`src/rtl/alu_op_sequencer.sv`:
```
// rtl/alu_op_sequencer.sv - one-command-at-a-time ALU sequencer (INIT/IDLE/LOAD/EXEC/WRITE/RESP)
// Optional divide-by-zero short-circuit: define ALU_OP_SEQUENCER_DIV0_CHECK_EN.
module alu_op_sequencer #(
    parameter int DATA_W     = 32,
    parameter int MUL_CYCLES = 2,
    parameter int DIV_CYCLES = 8
) (
    input  logic              clk,
    input  logic              rst_n,
    input  logic              cmd_valid,
    output logic              cmd_ready,
    input  logic [3:0]        cmd_op,
    input  logic [DATA_W-1:0] cmd_a,
    input  logic [DATA_W-1:0] cmd_b,
    output logic [DATA_W-1:0] alu_a,
    output logic [DATA_W-1:0] alu_b,
    output logic              ld_a,
    output logic              ld_b,
    output logic              clr_a,
    output logic              clr_b,
    output logic              clr_result,
    output logic              ld_result,
    output logic              flag_wr,
    output logic [12:0]       op_sel,
    output logic              rsp_valid,
    input  logic              rsp_ready,
    output logic              rsp_err,
    output logic              busy
);

`ifdef ALU_OP_SEQUENCER_DIV0_CHECK_EN
    localparam bit DIV0_CHECK = 1'b1;
`else
    localparam bit DIV0_CHECK = 1'b0;
`endif

    localparam logic [3:0] OP_CMP = 4'd2;
    localparam logic [3:0] OP_MUL = 4'd3;
    localparam logic [3:0] OP_DIV = 4'd4;
    localparam logic [3:0] OP_MOD = 4'd5;
    localparam logic [3:0] OP_MAX = 4'd12;

    localparam int MAX_LAT = (DIV_CYCLES > MUL_CYCLES) ? DIV_CYCLES : MUL_CYCLES;
    localparam int CNT_W   = (MAX_LAT > 1) ? $clog2(MAX_LAT) : 1;

    typedef enum logic [2:0] {
        S_INIT,
        S_IDLE,
        S_LOAD,
        S_EXEC,
        S_WRITE,
        S_RESP
    } state_t;

    state_t             state_q, state_d;
    logic [3:0]         op_q, op_d;
    logic [CNT_W-1:0]   cnt_q, cnt_d;
    logic               div0_q, div0_d;
    logic [DATA_W-1:0]  alu_a_q, alu_a_d;
    logic [DATA_W-1:0]  alu_b_q, alu_b_d;
    logic               cmd_ready_q, cmd_ready_d;
    logic               ld_a_q, ld_a_d;
    logic               ld_b_q, ld_b_d;
    logic               clr_a_q, clr_a_d;
    logic               clr_b_q, clr_b_d;
    logic               clr_result_q, clr_result_d;
    logic               ld_result_q, ld_result_d;
    logic               flag_wr_q, flag_wr_d;
    logic [12:0]        op_sel_q, op_sel_d;
    logic               rsp_valid_q, rsp_valid_d;
    logic               rsp_err_q, rsp_err_d;
    logic               busy_q, busy_d;
    logic [12:0]        sel_onehot;

    function automatic logic [CNT_W-1:0] lat_m1(input logic [3:0] op);
        logic [CNT_W-1:0] r;
        r = '0;
        if (op == OP_MUL)
            r = CNT_W'(MUL_CYCLES - 1);
        else if (op == OP_DIV || op == OP_MOD)
            r = CNT_W'(DIV_CYCLES - 1);
        return r;
    endfunction

    always_comb begin
        sel_onehot = 13'd1 << op_q;
    end

    // Outputs are computed alongside the next state so each flop reflects the state it lands in.
    always_comb begin
        state_d      = state_q;
        op_d         = op_q;
        cnt_d        = cnt_q;
        div0_d       = div0_q;
        alu_a_d      = alu_a_q;
        alu_b_d      = alu_b_q;
        rsp_err_d    = rsp_err_q;
        cmd_ready_d  = 1'b0;
        ld_a_d       = 1'b0;
        ld_b_d       = 1'b0;
        clr_a_d      = 1'b0;
        clr_b_d      = 1'b0;
        clr_result_d = 1'b0;
        ld_result_d  = 1'b0;
        flag_wr_d    = 1'b0;
        op_sel_d     = '0;
        rsp_valid_d  = 1'b0;

        case (state_q)
            S_INIT: begin
                // clr_a_q doubles as "clear pulse already issued" so INIT shows one visible clear cycle.
                if (clr_a_q) begin
                    state_d     = S_IDLE;
                    cmd_ready_d = 1'b1;
                end else begin
                    clr_a_d      = 1'b1;
                    clr_b_d      = 1'b1;
                    clr_result_d = 1'b1;
                end
            end
            S_IDLE: begin
                cmd_ready_d = 1'b1;
                if (cmd_valid && cmd_ready_q) begin
                    cmd_ready_d = 1'b0;
                    op_d        = cmd_op;
                    alu_a_d     = cmd_a;
                    alu_b_d     = cmd_b;
                    div0_d      = DIV0_CHECK && (cmd_op == OP_DIV || cmd_op == OP_MOD)
                                  && (cmd_b == '0);
                    if (cmd_op <= OP_MAX) begin
                        state_d   = S_LOAD;
                        ld_a_d    = 1'b1;
                        ld_b_d    = 1'b1;
                        rsp_err_d = 1'b0;
                    end else begin
                        state_d     = S_RESP;
                        rsp_valid_d = 1'b1;
                        rsp_err_d   = 1'b1;
                    end
                end
            end
            S_LOAD: begin
                op_sel_d = sel_onehot;
                if (div0_q) begin
                    state_d      = S_WRITE;
                    clr_result_d = 1'b1;
                    rsp_err_d    = 1'b1;
                end else begin
                    state_d = S_EXEC;
                    cnt_d   = lat_m1(op_q);
                end
            end
            S_EXEC: begin
                op_sel_d = sel_onehot;
                if (cnt_q == '0) begin
                    state_d = S_WRITE;
                    if (op_q == OP_CMP)
                        flag_wr_d = 1'b1;
                    else
                        ld_result_d = 1'b1;
                end else begin
                    cnt_d = cnt_q - CNT_W'(1);
                end
            end
            S_WRITE: begin
                state_d     = S_RESP;
                rsp_valid_d = 1'b1;
            end
            S_RESP: begin
                if (rsp_ready) begin
                    state_d     = S_IDLE;
                    cmd_ready_d = 1'b1;
                    rsp_err_d   = 1'b0;
                end else begin
                    rsp_valid_d = 1'b1;
                end
            end
            default: begin
                state_d = S_INIT;
            end
        endcase

        busy_d = (state_d != S_IDLE) && (state_d != S_INIT);
    end

    always_ff @(posedge clk or negedge rst_n) begin
        if (!rst_n) begin
            state_q      <= S_INIT;
            op_q         <= '0;
            cnt_q        <= '0;
            div0_q       <= 1'b0;
            alu_a_q      <= '0;
            alu_b_q      <= '0;
            cmd_ready_q  <= 1'b0;
            ld_a_q       <= 1'b0;
            ld_b_q       <= 1'b0;
            clr_a_q      <= 1'b0;
            clr_b_q      <= 1'b0;
            clr_result_q <= 1'b0;
            ld_result_q  <= 1'b0;
            flag_wr_q    <= 1'b0;
            op_sel_q     <= '0;
            rsp_valid_q  <= 1'b0;
            rsp_err_q    <= 1'b0;
            busy_q       <= 1'b0;
        end else begin
            state_q      <= state_d;
            op_q         <= op_d;
            cnt_q        <= cnt_d;
            div0_q       <= div0_d;
            alu_a_q      <= alu_a_d;
            alu_b_q      <= alu_b_d;
            cmd_ready_q  <= cmd_ready_d;
            ld_a_q       <= ld_a_d;
            ld_b_q       <= ld_b_d;
            clr_a_q      <= clr_a_d;
            clr_b_q      <= clr_b_d;
            clr_result_q <= clr_result_d;
            ld_result_q  <= ld_result_d;
            flag_wr_q    <= flag_wr_d;
            op_sel_q     <= op_sel_d;
            rsp_valid_q  <= rsp_valid_d;
            rsp_err_q    <= rsp_err_d;
            busy_q       <= busy_d;
        end
    end

    assign cmd_ready  = cmd_ready_q;
    assign alu_a      = alu_a_q;
    assign alu_b      = alu_b_q;
    assign ld_a       = ld_a_q;
    assign ld_b       = ld_b_q;
    assign clr_a      = clr_a_q;
    assign clr_b      = clr_b_q;
    assign clr_result = clr_result_q;
    assign ld_result  = ld_result_q;
    assign flag_wr    = flag_wr_q;
    assign op_sel     = op_sel_q;
    assign rsp_valid  = rsp_valid_q;
    assign rsp_err    = rsp_err_q;
    assign busy       = busy_q;

endmodule
```
`config.mk`:
```
export PLATFORM = ihp-sg13g2
export DESIGN_NAME = alu_op_sequencer
export DESIGN_NICKNAME = d
export VERILOG_FILES = /design/src/rtl/alu_op_sequencer.sv
export SDC_FILE = /design/constraint.sdc
export NUM_CORES = 1
export LEC_CHECK = 0
export BUFFER_PORTS_ARGS = -buffer_cell sg13g2_buf_2
export CORE_ASPECT_RATIO = 1.1
export CORE_MARGIN = 18
export CORE_UTILIZATION = 53
export DETAILED_ROUTE_END_ITERATION = 6
export GPL_TIMING_DRIVEN = 0
export PLACE_DENSITY = 0.87
export SLEW_MARGIN = 20
export SYNTH_ARGS = -nofsm -noshare
export SYNTH_HDL_FRONTEND = slang
export SYNTH_SLANG_ARGS = --single-unit
```
`constraint.sdc`:
```
create_clock -name clk -period 1.6 [get_ports clk]
set_input_delay 0.48 -clock clk [delete_from_list [all_inputs] [get_ports clk]]
set_output_delay 0.48 -clock clk [all_outputs]
set_load 0.05 [all_outputs]
```
==> impl_metrics.ini, run 1 <==
[sta]
drv_fanout = 1
rsz0062_at_grt = false
timing.slew.headroom_pct = 90.2
finalMaxSlewViolations = 0
hold_viol = 0
final_period_minus_worst_setup_slack_ns = 1.26
totalNegativeSetupSlack_ns = 0
fmax_mhz = 795
layout_worst_path_cycle_share_pct = 78.6
timing.final.ws_setup_ns = 0.343
fin_skew_ns = 0.00364
max_slew.worst_pin.slew_ns = 0.247
setup_viol = 0

[floorplanning]
taps = 0
floorplan.die_area_um2 = 22700
core_area_um2 = 12800
floorplan.die.width_um = 145
num_ports = 160
placement_rows = 31
die_height_um = 156
floorplan.initialDensity_pct = 54.5

[layout]
fillers = 536
layout-drive-gt1-share_pct = 41.8
finalNetCount = 528
area_used_by_multi_input_combinational_logic_um2 = 1870
area_delta_synth_final_pct = 29.1
seq_cell_area_um2 = 4650
diodes = 0

[route]
routed_wire_per_std_cell_um = 30.2
routed_via_density = 5.58
route.vias.total = 2540
ant_nets = 0
drc = 0
drt-total-wl_um = 13700
firstDrtPassIters = 4
drt_iter0_drc = 114

[synthesis]
mappedNetlistNets = 325
post_synthesis_register_bit_count = 95
synth_top_flop_cell = sg13g2_dfrbpq_1
yosysMostFrequentCell = sg13g2_dfrbpq_1
syn_area_um2 = 6950
synthDominantAreaCellType = sg13g2_dfrbpq_1
avgSynthCellArea_um2 = 27.5
synth.top_cells.by_area = sg13g2_dfrbpq_1 (67%), sg13g2_mux2_1 (17%), sg13g2_buf_16 (4.6%)
netlist_instances = 253
synth.top_cell.area_share_pct = 66.9
yosys.cell_types.count = 27
synth_warnings = 1
ys_seq_area_share_pct = 66.9
netlist_top_cells_count = sg13g2_dfrbpq_1 (95), sg13g2_mux2_1 (66), sg13g2_nand2_1 (11), sg13g2_nor2_1 (11), sg13g2_o21ai_1 (10)

[clock_network]
clock_tree.root_cell = sg13g2_buf_4
post-cts-setup-buffer-count = 0
clk_pin_slew_worst_paths_ns = 0.03
cts_repair_resize_count = 0
numClockSinks = 95
cts_stage_hold_buffer_count = 0
clock_tree_from_tritoncts = done
cts_buffer_depth = 2
clock_latency_ns = 0.33
clock_tree.htree_level_count = 4
cts_inserted_buffers = 17

[job]
max_cap_viol_count = 0

[placed_design]
dpl.hpwl_um = 11300
dpl_worst_slack_ns = 0.0478
place.gp.congestion = 0.572
port-buffer-count = 159

[critical_path]
critical_path.endpoint_type = flop
crit_path_max_fanout = 8
critical_path_class = flop to flop
critPathLaunchType = flop
worstPathRequired_ns = 1.82
critical_path_arrival_ns = 1.47

[outcome]
outcome = finished, violations left
violations = fanout limit

[global_route]
first_global_vias = 2809
global_route.overflow_total = 0
grt_max_degree = 17
global_routing_usage_summed_across_all_routing_layers_pct = 8.36
grt_first_pass_wirelength_um = 20700
antenna_found_initial = 0

[worst_hold_path]
min-delay-path-class = flop to flop

[power_and_ir_drop]
p_per_area_nw_per_um2 = 1110
static-leakage-power_nw = 318
vdd_ir_drop_max_uv = 17200
==> metrics by stage <==
step	hold slack (ns)	instance area (µm²)	utilization (%)	power (mW)	std cells
detailed placement	0.300	8580	67.2	8.70	437
CTS	0.306	8970	70.3	10.0	455
global route	0.308	8970	70.3	10.3	455
floorplan	0.270	6950	-	7.57	253
global placement	0.283	8400	65.8	8.57	412
finish	0.304	8970	70.3	9.93	455
==> cells by family (layout without fill, tap and decap cells) <==
family	count (synthesis)	after routing	share of synthesized area (%)
buffers and inverters	18	220	6.16
AO/OA/AOI/OAI	16	16	2.19
AND/OR/NAND/NOR	58	58	7.49
flip-flops	95	95	66.9
multiplexers	66	66	17.2
==> final cells by class <==
type | count | area share, %
Clock inverter | 1 | 0.0607
Timing Repair Buffer | 184 | 18.1
Inverter | 5 | 0.364
Sequential cell | 95 | 51.9
Multi-Input combinational cell | 140 | 20.8
Clock buffer | 17 | 4.37
Buffer | 13 | 4.41
==> report_power, final <==
group	switching (mW)	internal, mW
clock network	0.541	0.755
registers	0.369	4.59
logic	2.27	1.41
==> sequential cells by signal, indices dropped and copies added, names as in the netlist <==
signal      flops
flag_wr         1
op_sel         13
clr_result      1
busy            1
ld_b            1
op_q            4
alu_b          32
state_q         3
cmd_ready       1
cnt_q           3
alu_a          32
rsp_valid       1
rsp_err         1
ld_result       1
==> per-layer routing <==
metal,track usage (%),wire (µm)
Metal2,21.7,7590
Metal3,12.9,5950
Metal4,0.125,190
Metal5,0,0
==> final timing paths <==
kind | from | end | slack [ns] | depth (start not counted)
max reg2reg | state_q[1] | alu_b[28] | 0.34 | 5
min | clr_result | clr_result | 0.30 | 1
min reg2reg | clr_result | clr_result | 0.30 | 1
min in group asynchronous | rst_n | state_q[0] | 0.47 | 2
max in group asynchronous | rst_n | op_sel[7] | 0.48 | 5
max | state_q[1] | alu_b[28] | 0.34 | 5
==> layout by cell type, fill, tap and decap left out, drive strengths merged <==
cell type / Yosys / routed
mux2: 66 / 66
inv: 5 / 6
nand4: 1 / 1
a21oi: 3 / 3
nor2b: 8 / 8
or2: 2 / 2
nand2: 12 / 12
a21o: 1 / 1
o21ai: 10 / 10
nor4: 3 / 3
nor3: 6 / 6
and2: 4 / 4
nand3: 5 / 5
buf: 13 / 214
a22oi: 2 / 2
nand3b: 2 / 2
dfrbpq: 95 / 95
and3: 1 / 1
nor2: 11 / 11
nand2b: 3 / 3
==> worst max-delay path: stages, from the launching register on <==
cell and delay, ns:
sg13g2_dfrbpq_1 0.25, sg13g2_nor4_2 0.19, sg13g2_buf_8 0.16, sg13g2_buf_16 0.09, sg13g2_buf_1 0.22, sg13g2_mux2_1 0.22
No activity file was read; power rests on OpenSTA's default activity.
==> run 2: changes to the inputs <==
--- a/config.mk
+++ b/config.mk
@@ -5,13 +5,14 @@
 export SDC_FILE = /design/constraint.sdc
 export NUM_CORES = 1
 export LEC_CHECK = 0
+export ABC_AREA = 1
 export BUFFER_PORTS_ARGS = -buffer_cell sg13g2_buf_2
 export CORE_ASPECT_RATIO = 1.1
 export CORE_MARGIN = 18
-export CORE_UTILIZATION = 53
+export CORE_UTILIZATION = 49
 export DETAILED_ROUTE_END_ITERATION = 6
 export GPL_TIMING_DRIVEN = 0
-export PLACE_DENSITY = 0.87
+export PLACE_DENSITY = 0.82
 export SLEW_MARGIN = 20
 export SYNTH_ARGS = -nofsm -noshare
 export SYNTH_HDL_FRONTEND = slang
==> constraint.sdc (replaced) <==
create_clock -name clk -period 1.2 [get_ports clk]
set_input_delay 0.36 -clock clk [delete_from_list [all_inputs] [get_ports clk]]
set_output_delay 0.36 -clock clk [all_outputs]
set_load 0.05 [all_outputs]
==> impl_metrics.ini, run 2 <==
[clock_network]
clk_pin_slew_worst_paths_ns = 0.04
clock_tree.htree_level_count = 4
numClockSinks = 95
cts_inserted_buffers = 17
cts_buffer_depth = 2
clock_latency_ns = 0.34
clock_tree_from_tritoncts = done
clock_tree.root_cell = sg13g2_buf_4

[global_route]
antenna_found_initial = 0
global_routing_usage_summed_across_all_routing_layers_pct = 8.35
first_global_vias = 2845
grt_first_pass_wirelength_um = 21000
grt_max_degree = 17
global_route.overflow_total = 0

[floorplanning]
die_height_um = 158
floorplan.die_area_um2 = 23300
floorplan.die.width_um = 147
placement_rows = 32
taps = 0
num_ports = 160
core_area_um2 = 13400
floorplan.initialDensity_pct = 49.8

[sta]
final_period_minus_worst_setup_slack_ns = 1.13
fin_skew_ns = 0.00376
drv_fanout = 1
finalMaxSlewViolations = 0
timing.slew.headroom_pct = 90.7
rsz0062_at_grt = false
totalNegativeSetupSlack_ns = 0
hold_viol = 0
max_slew.worst_pin.slew_ns = 0.234
setup_viol = 0
fmax_mhz = 885
finalHoldWorstSlack_ns = 0.209
layout_worst_path_cycle_share_pct = 94.2

[route]
drt-total-wl_um = 14300
detail_route.wirelength.metal2_um = 8530
routed_wire_per_std_cell_um = 30.8
routed_length_on_metal3_um = 5570
drc = 0
drt_iter0_drc = 125
route.vias.total = 2684
wl_metal4_um = 187
firstDrtPassIters = 4
routed_via_density = 5.78
ant_nets = 0

[power_and_ir_drop]
static-leakage-power_nw = 358
design_power_total_mw = 13.0
vdd_ir_drop_max_uv = 23400
p_per_area_nw_per_um2 = 1480

[critical_path]
critPathLaunchType = flop
critical_path.endpoint_type = flop
critical_path_arrival_ns = 1.35
critical_path_class = flop to flop
slowest_stage = sg13g2_dfrbpq_2
crit_path_max_fanout = 8
critical_path.max_stage_delay_ns = 0.21
worstPathRequired_ns = 1.42
critical_path_cell_by_cell = inv_2 -> nor3_2 -> nand2_2 -> buf_4 -> buf_8 -> buf_4 -> buf_4 -> mux2_1
path_common_cell = sg13g2_buf_4

[synthesis]
netlist_top_cells_count = sg13g2_dfrbpq_1 (95), sg13g2_mux2_1 (64), sg13g2_nor2_1 (20)
ys_seq_area_share_pct = 70.0
synth.top_cells.by_area = sg13g2_dfrbpq_1 (70%), sg13g2_mux2_1 (17%), sg13g2_nor2_1 (2.2%)
yosysMostFrequentCell = sg13g2_dfrbpq_1
yosys.cell_types.count = 19
synth_top_flop_cell = sg13g2_dfrbpq_1
syn_area_um2 = 6650
synth.top_cell.area_share_pct = 70.0
synthDominantAreaCellType = sg13g2_dfrbpq_1
mappedNetlistNets = 331
netlist_instances = 259
avgSynthCellArea_um2 = 25.7
post_synthesis_register_bit_count = 95
synth_warnings = 1

[layout]
most_common_cell_after_layout_fill_and_taps_aside = sg13g2_buf_2
layout_common_cells = sg13g2_buf_2 (164), sg13g2_dfrbpq_1 (94), sg13g2_mux2_1 (64), sg13g2_buf_1 (23), sg13g2_nor2_1 (20)
finalNetCount = 537
area_delta_synth_final_pct = 31.7
finish.cell_count_without_fillers = 464
seq_cell_area_um2 = 4660
layout-drive-gt1-share_pct = 42.5
fillers = 606
diodes = 0
area_used_by_multi_input_combinational_logic_um2 = 1770

[placed_design]
place.gp.congestion = 0.542
dpl.hpwl_um = 11700
post_placement_cell_count = 442
port-buffer-count = 159

[worst_hold_path]
min-delay-path-class = input port to flop

[outcome]
violations = fanout limit
outcome = finished, violations left

[job]
max_cap_viol_count = 0
==> run 2: changes by cell type after synthesis, sizes merged, moves of 3 or more <==
cell,previous run,this run
nand2b,3,0
nand2,12,15
o21ai,10,7
a21oi,3,7
nor4,3,6
inv,5,16
and2,4,0
nor3,6,9
nor2b,8,1
nor2,11,20
==> run 2: final timing paths <==
path	startpoint	endpoint	slack, ns	cells past startpoint
worst min-delay path	cmd_op[2]	op_q[2]	0.21	3
max in group asynchronous	rst_n	alu_a[22]	0.11	5
worst min register to register	state_q[2]	clr_result	0.30	1
min in group asynchronous	rst_n	rsp_valid	0.35	2
worst max-delay path	state_q[0]	alu_a[17]	0.07	8
worst max register to register	state_q[0]	alu_a[17]	0.07	8
==> run 2: area by class of cell <==
type	instances	area share [%]
Sequential cell	95	53.2
Clock inverter	1	0.0622
Multi-Input combinational cell	136	20.3
Buffer	12	1.47
Clock buffer	17	4.48
Timing Repair Buffer	187	19.5
Inverter	16	1.02
==> run 2: power by group <==
group	switching [mW]	total [mW]	internal [mW]
logic	3.02	4.69	1.67
registers	0.460	6.54	6.08
clock network	0.730	1.74	1.01
==> run 2: worst max-delay path: cells and delay by family, from the launching register on <==
family                 cells  cell delay (ns)
buffers and inverters      5             0.44
muxes                      1             0.15
and+or+nand+nor            2             0.22
DFF                        1             0.21
==> run 2: kinds of logic (layout without fill, tap and decap cells) <==
logic type,Yosys count,in the layout,share of synthesized area [%]
flops,95,95,70.0
mux,64,64,17.5
simple gates,58,58,7.32
buf+inv,28,233,3.28
compound gates,14,14,1.91
==> run 2: repair_timing <==
| item | 4_1_cts | 5_1_grt |
|---|---|---|
| endpoints found under the setup margin | 48 | 62 |
| gates resized for setup | 10 | 8 |
| endpoints found under the hold margin | 0 | 0 |
| hold buffers | 0 | 0 |
| pin swaps | 1 | 2 |
| setup buffers | 1 | 3 |
==> run 2: layer usage <==
metal / vias up / track usage, % / part of all wire (%)
Metal3: 36 / 11.4 / 39
Metal5: - / 0 / 0
Metal1: 1370 / - / -
Metal4: 0 / 0 / 1.3
Metal2: 1278 / 23.7 / 60
==> run 2: through the flow <==
stage / area (µm²) / util [%] / worst slack (ns)
4_1_cts: 8700 / 65.1 / 0.00123
3_3_place_gp: 8090 / 60.6 / -0.528
2_1_floorplan: 6650 / - / 0.183
5_1_grt: 8750 / 65.6 / 0.00288
6_report: 8750 / 65.6 / 0.0699
3_5_place_dp: 8260 / 61.9 / -0.491
==> run 3: changes to the inputs <==
--- a/config.mk
+++ b/config.mk
@@ -9,11 +9,11 @@
 export BUFFER_PORTS_ARGS = -buffer_cell sg13g2_buf_2
 export CORE_ASPECT_RATIO = 1.1
 export CORE_MARGIN = 18
-export CORE_UTILIZATION = 49
+export CORE_UTILIZATION = 50
+export CTS_BUF_LIST = sg13g2_buf_4
 export DETAILED_ROUTE_END_ITERATION = 6
 export GPL_TIMING_DRIVEN = 0
-export PLACE_DENSITY = 0.82
-export SLEW_MARGIN = 20
+export PLACE_DENSITY = 0.83
 export SYNTH_ARGS = -nofsm -noshare
 export SYNTH_HDL_FRONTEND = slang
 export SYNTH_SLANG_ARGS = --single-unit
==> constraint.sdc (replaced) <==
create_clock -name clk -period 1.2 [get_ports clk]
set_input_delay 0.18 -clock clk [delete_from_list [all_inputs] [get_ports clk]]
set_output_delay 0.18 -clock clk [all_outputs]
set_load 0.05 [all_outputs]
==> impl_metrics.ini, run 3 (same netlist as run 2, synthesis figures left out) <==
[outcome]
outcome = finished, violations left
violations = fanout limit

[critical_path]
critical_path_class = flop to flop
path_common_cell = sg13g2_buf_1
crit_startpoint = state_q[0]
critical_path_cell_by_cell = inv_2 -> nor3_2 -> nand2_2 -> buf_1 -> buf_2 -> buf_1 -> mux2_1
critical_path.n_buffers_inverters = 4
critical_path_arrival_ns = 1.33
slowest_stage = sg13g2_dfrbpq_2
critical_path.endpoint_type = flop
critical_path.reg2reg.startpoint = state_q[0]
worstPathRequired_ns = 1.37
critical_path.max_stage_delay_ns = 0.21
worst_path_dominant_cell_family = buffers and inverters
crit_path_max_fanout = 8
critPathLaunchType = flop

[clock_network]
clk_pin_slew_worst_paths_ns = 0.05
clock_tree.htree_level_count = 4
cts_stage_hold_buffer_count = 0
clock_tree_from_tritoncts = done
clock_latency_ns = 0.29
numClockSinks = 95
cts_buffer_depth = 2
cts_inserted_buffers = 17
clock_tree.root_cell = sg13g2_buf_4

[sta]
fmax_mhz = 863
timing.final.ws_setup_ns = 0.0408
setup_viol = 0
drv_fanout = 1
fin_skew_ns = 0.00514
finalMaxSlewViolations = 0
timing.slew.headroom_pct = 90.9
layout_worst_path_cycle_share_pct = 96.6
hold_viol = 0
finalHoldWorstSlack_ns = 0.0706
final_period_minus_worst_setup_slack_ns = 1.16
max_slew.worst_pin.slew_ns = 0.227

[layout]
final_core_utilization_pct = 67.1
area_delta_synth_final_pct = 29.5
finish.cell_count_without_fillers = 467
fillers = 580
diodes = 0
layout_common_cells = sg13g2_buf_2 (163), sg13g2_dfrbpq_1 (94), sg13g2_mux2_1 (64), sg13g2_buf_1 (29), sg13g2_buf_4 (27)
layout-drive-gt1-share_pct = 41.5
most_common_cell_after_layout_fill_and_taps_aside = sg13g2_buf_2
finalNetCount = 540

[placed_design]
port-buffer-count = 159
dpl_worst_slack_ns = -0.242
post_placement_cell_count = 443
place.gp.congestion = 0.562
dpl.hpwl_um = 11000

[route]
drt_iter0_drc = 133
drt-total-wl_um = 13400
routed_wire_per_std_cell_um = 28.7
route.vias.total = 2645
firstDrtPassIters = 4
drc = 0
routed_via_density = 5.66
ant_nets = 0

[global_route]
global_routing_usage_summed_across_all_routing_layers_pct = 7.90
grt_util_metal3_pct = 11.4
first_global_vias = 2786
global_route.overflow_total = 0
globalRoutemetal4Util_pct = 0
grt.metal2_usage_pct = 21.7
grt_max_degree = 17
grt_first_pass_wirelength_um = 19600
antenna_found_initial = 0
most_used_routing_layer = Metal2

[power_and_ir_drop]
static-leakage-power_nw = 327
internal_mw = 8.25
design_power_total_mw = 12.3
power.switching_mw = 4.08
share_clk_of_total_power_pct = 9.4
vdd_ir_drop_max_uv = 17300
p_per_area_nw_per_um2 = 1430
fraction_of_power_consumed_by_combinational_cells_pct = 37.8
seq_power_share_pct = 52.9
switching_share_pct = 33.1

[floorplanning]
placement_rows = 31
num_ports = 160
core_area_um2 = 12800
floorplan.die.width_um = 146
taps = 0
die_height_um = 157
floorplan.die_area_um2 = 22900
floorplan.initialDensity_pct = 51.8

[worst_hold_path]
timing.hold.worst.start = cmd_op[2]
min-delay-path-class = input port to flop

[job]
max_cap_viol_count = 0
[run 3: cell count changes in the layout (fill, tap and decap cells not counted), sizes merged]
cell / delta
buf: +3
[run 3: layout make-up]
type / instances / area, µm² / share of cell area (%)
Buffer: 12 / 129 / 1.50
Clock buffer: 17 / 247 / 2.87
Clock inverter: 1 / 5.44 / 0.0633
Inverter: 16 / 88.9 / 1.03
Multi-Input combinational cell: 136 / 1770 / 20.6
Sequential cell: 95 / 4660 / 54.1
Timing Repair Buffer: 190 / 1710 / 19.8
[run 3: per-layer routing]
layer   routed length [µm]  vias up
Metal5                   0        -
Metal4                 137        0
Metal3                5530       34
Metal2                7740     1238
Metal1                   -     1373
[run 3: per-stage QoR]
stage               cell area (µm²)  setup TNS, ns
floorplan                      6650              0
global placement               8090         -27.90
detailed placement             8270          -7.79
CTS                            8540              0
global route                   8610         -0.139
finish                         8610              0
[run 3: path summary, 6_finish.rpt]
path / slack [ns] / end / cells past startpoint
setup / recovery: 0.04 / alu_b[13] / 7
hold / removal: 0.07 / op_q[2] / 3
setup reg to reg: 0.04 / alu_b[13] / 7
hold reg to reg: 0.30 / clr_result / 1
max in group asynchronous: 0.41 / op_q[1] / 4
min in group asynchronous: 0.23 / state_q[1] / 2
[run 3: power groups by stage]
stage                     clock network [mW]  registers [mW]  logic, mW
after global routing                    1.30            6.62       4.91
after detailed placement                   0            6.57       4.61
after CTS                               1.18            6.53       4.63
after floorplan                            0            8.40       1.30
final                                   1.15            6.51       4.66
after global placement                     0            6.53       4.49
[run 3: timing repair]
item                       in CTS  in global routing
setup endpoints to repair      38                 37
setup buffers                   0                  6
gates cloned                    0                  0
resized for setup               7                  5
pin swaps                       0                  2
[run 3: worst min-delay path: cells and delay by family]
kind / cells / cell delay (ns)
buf+inv: 1 / 0.06
compound gates: 1 / 0.03
simple gates: 1 / 0.06
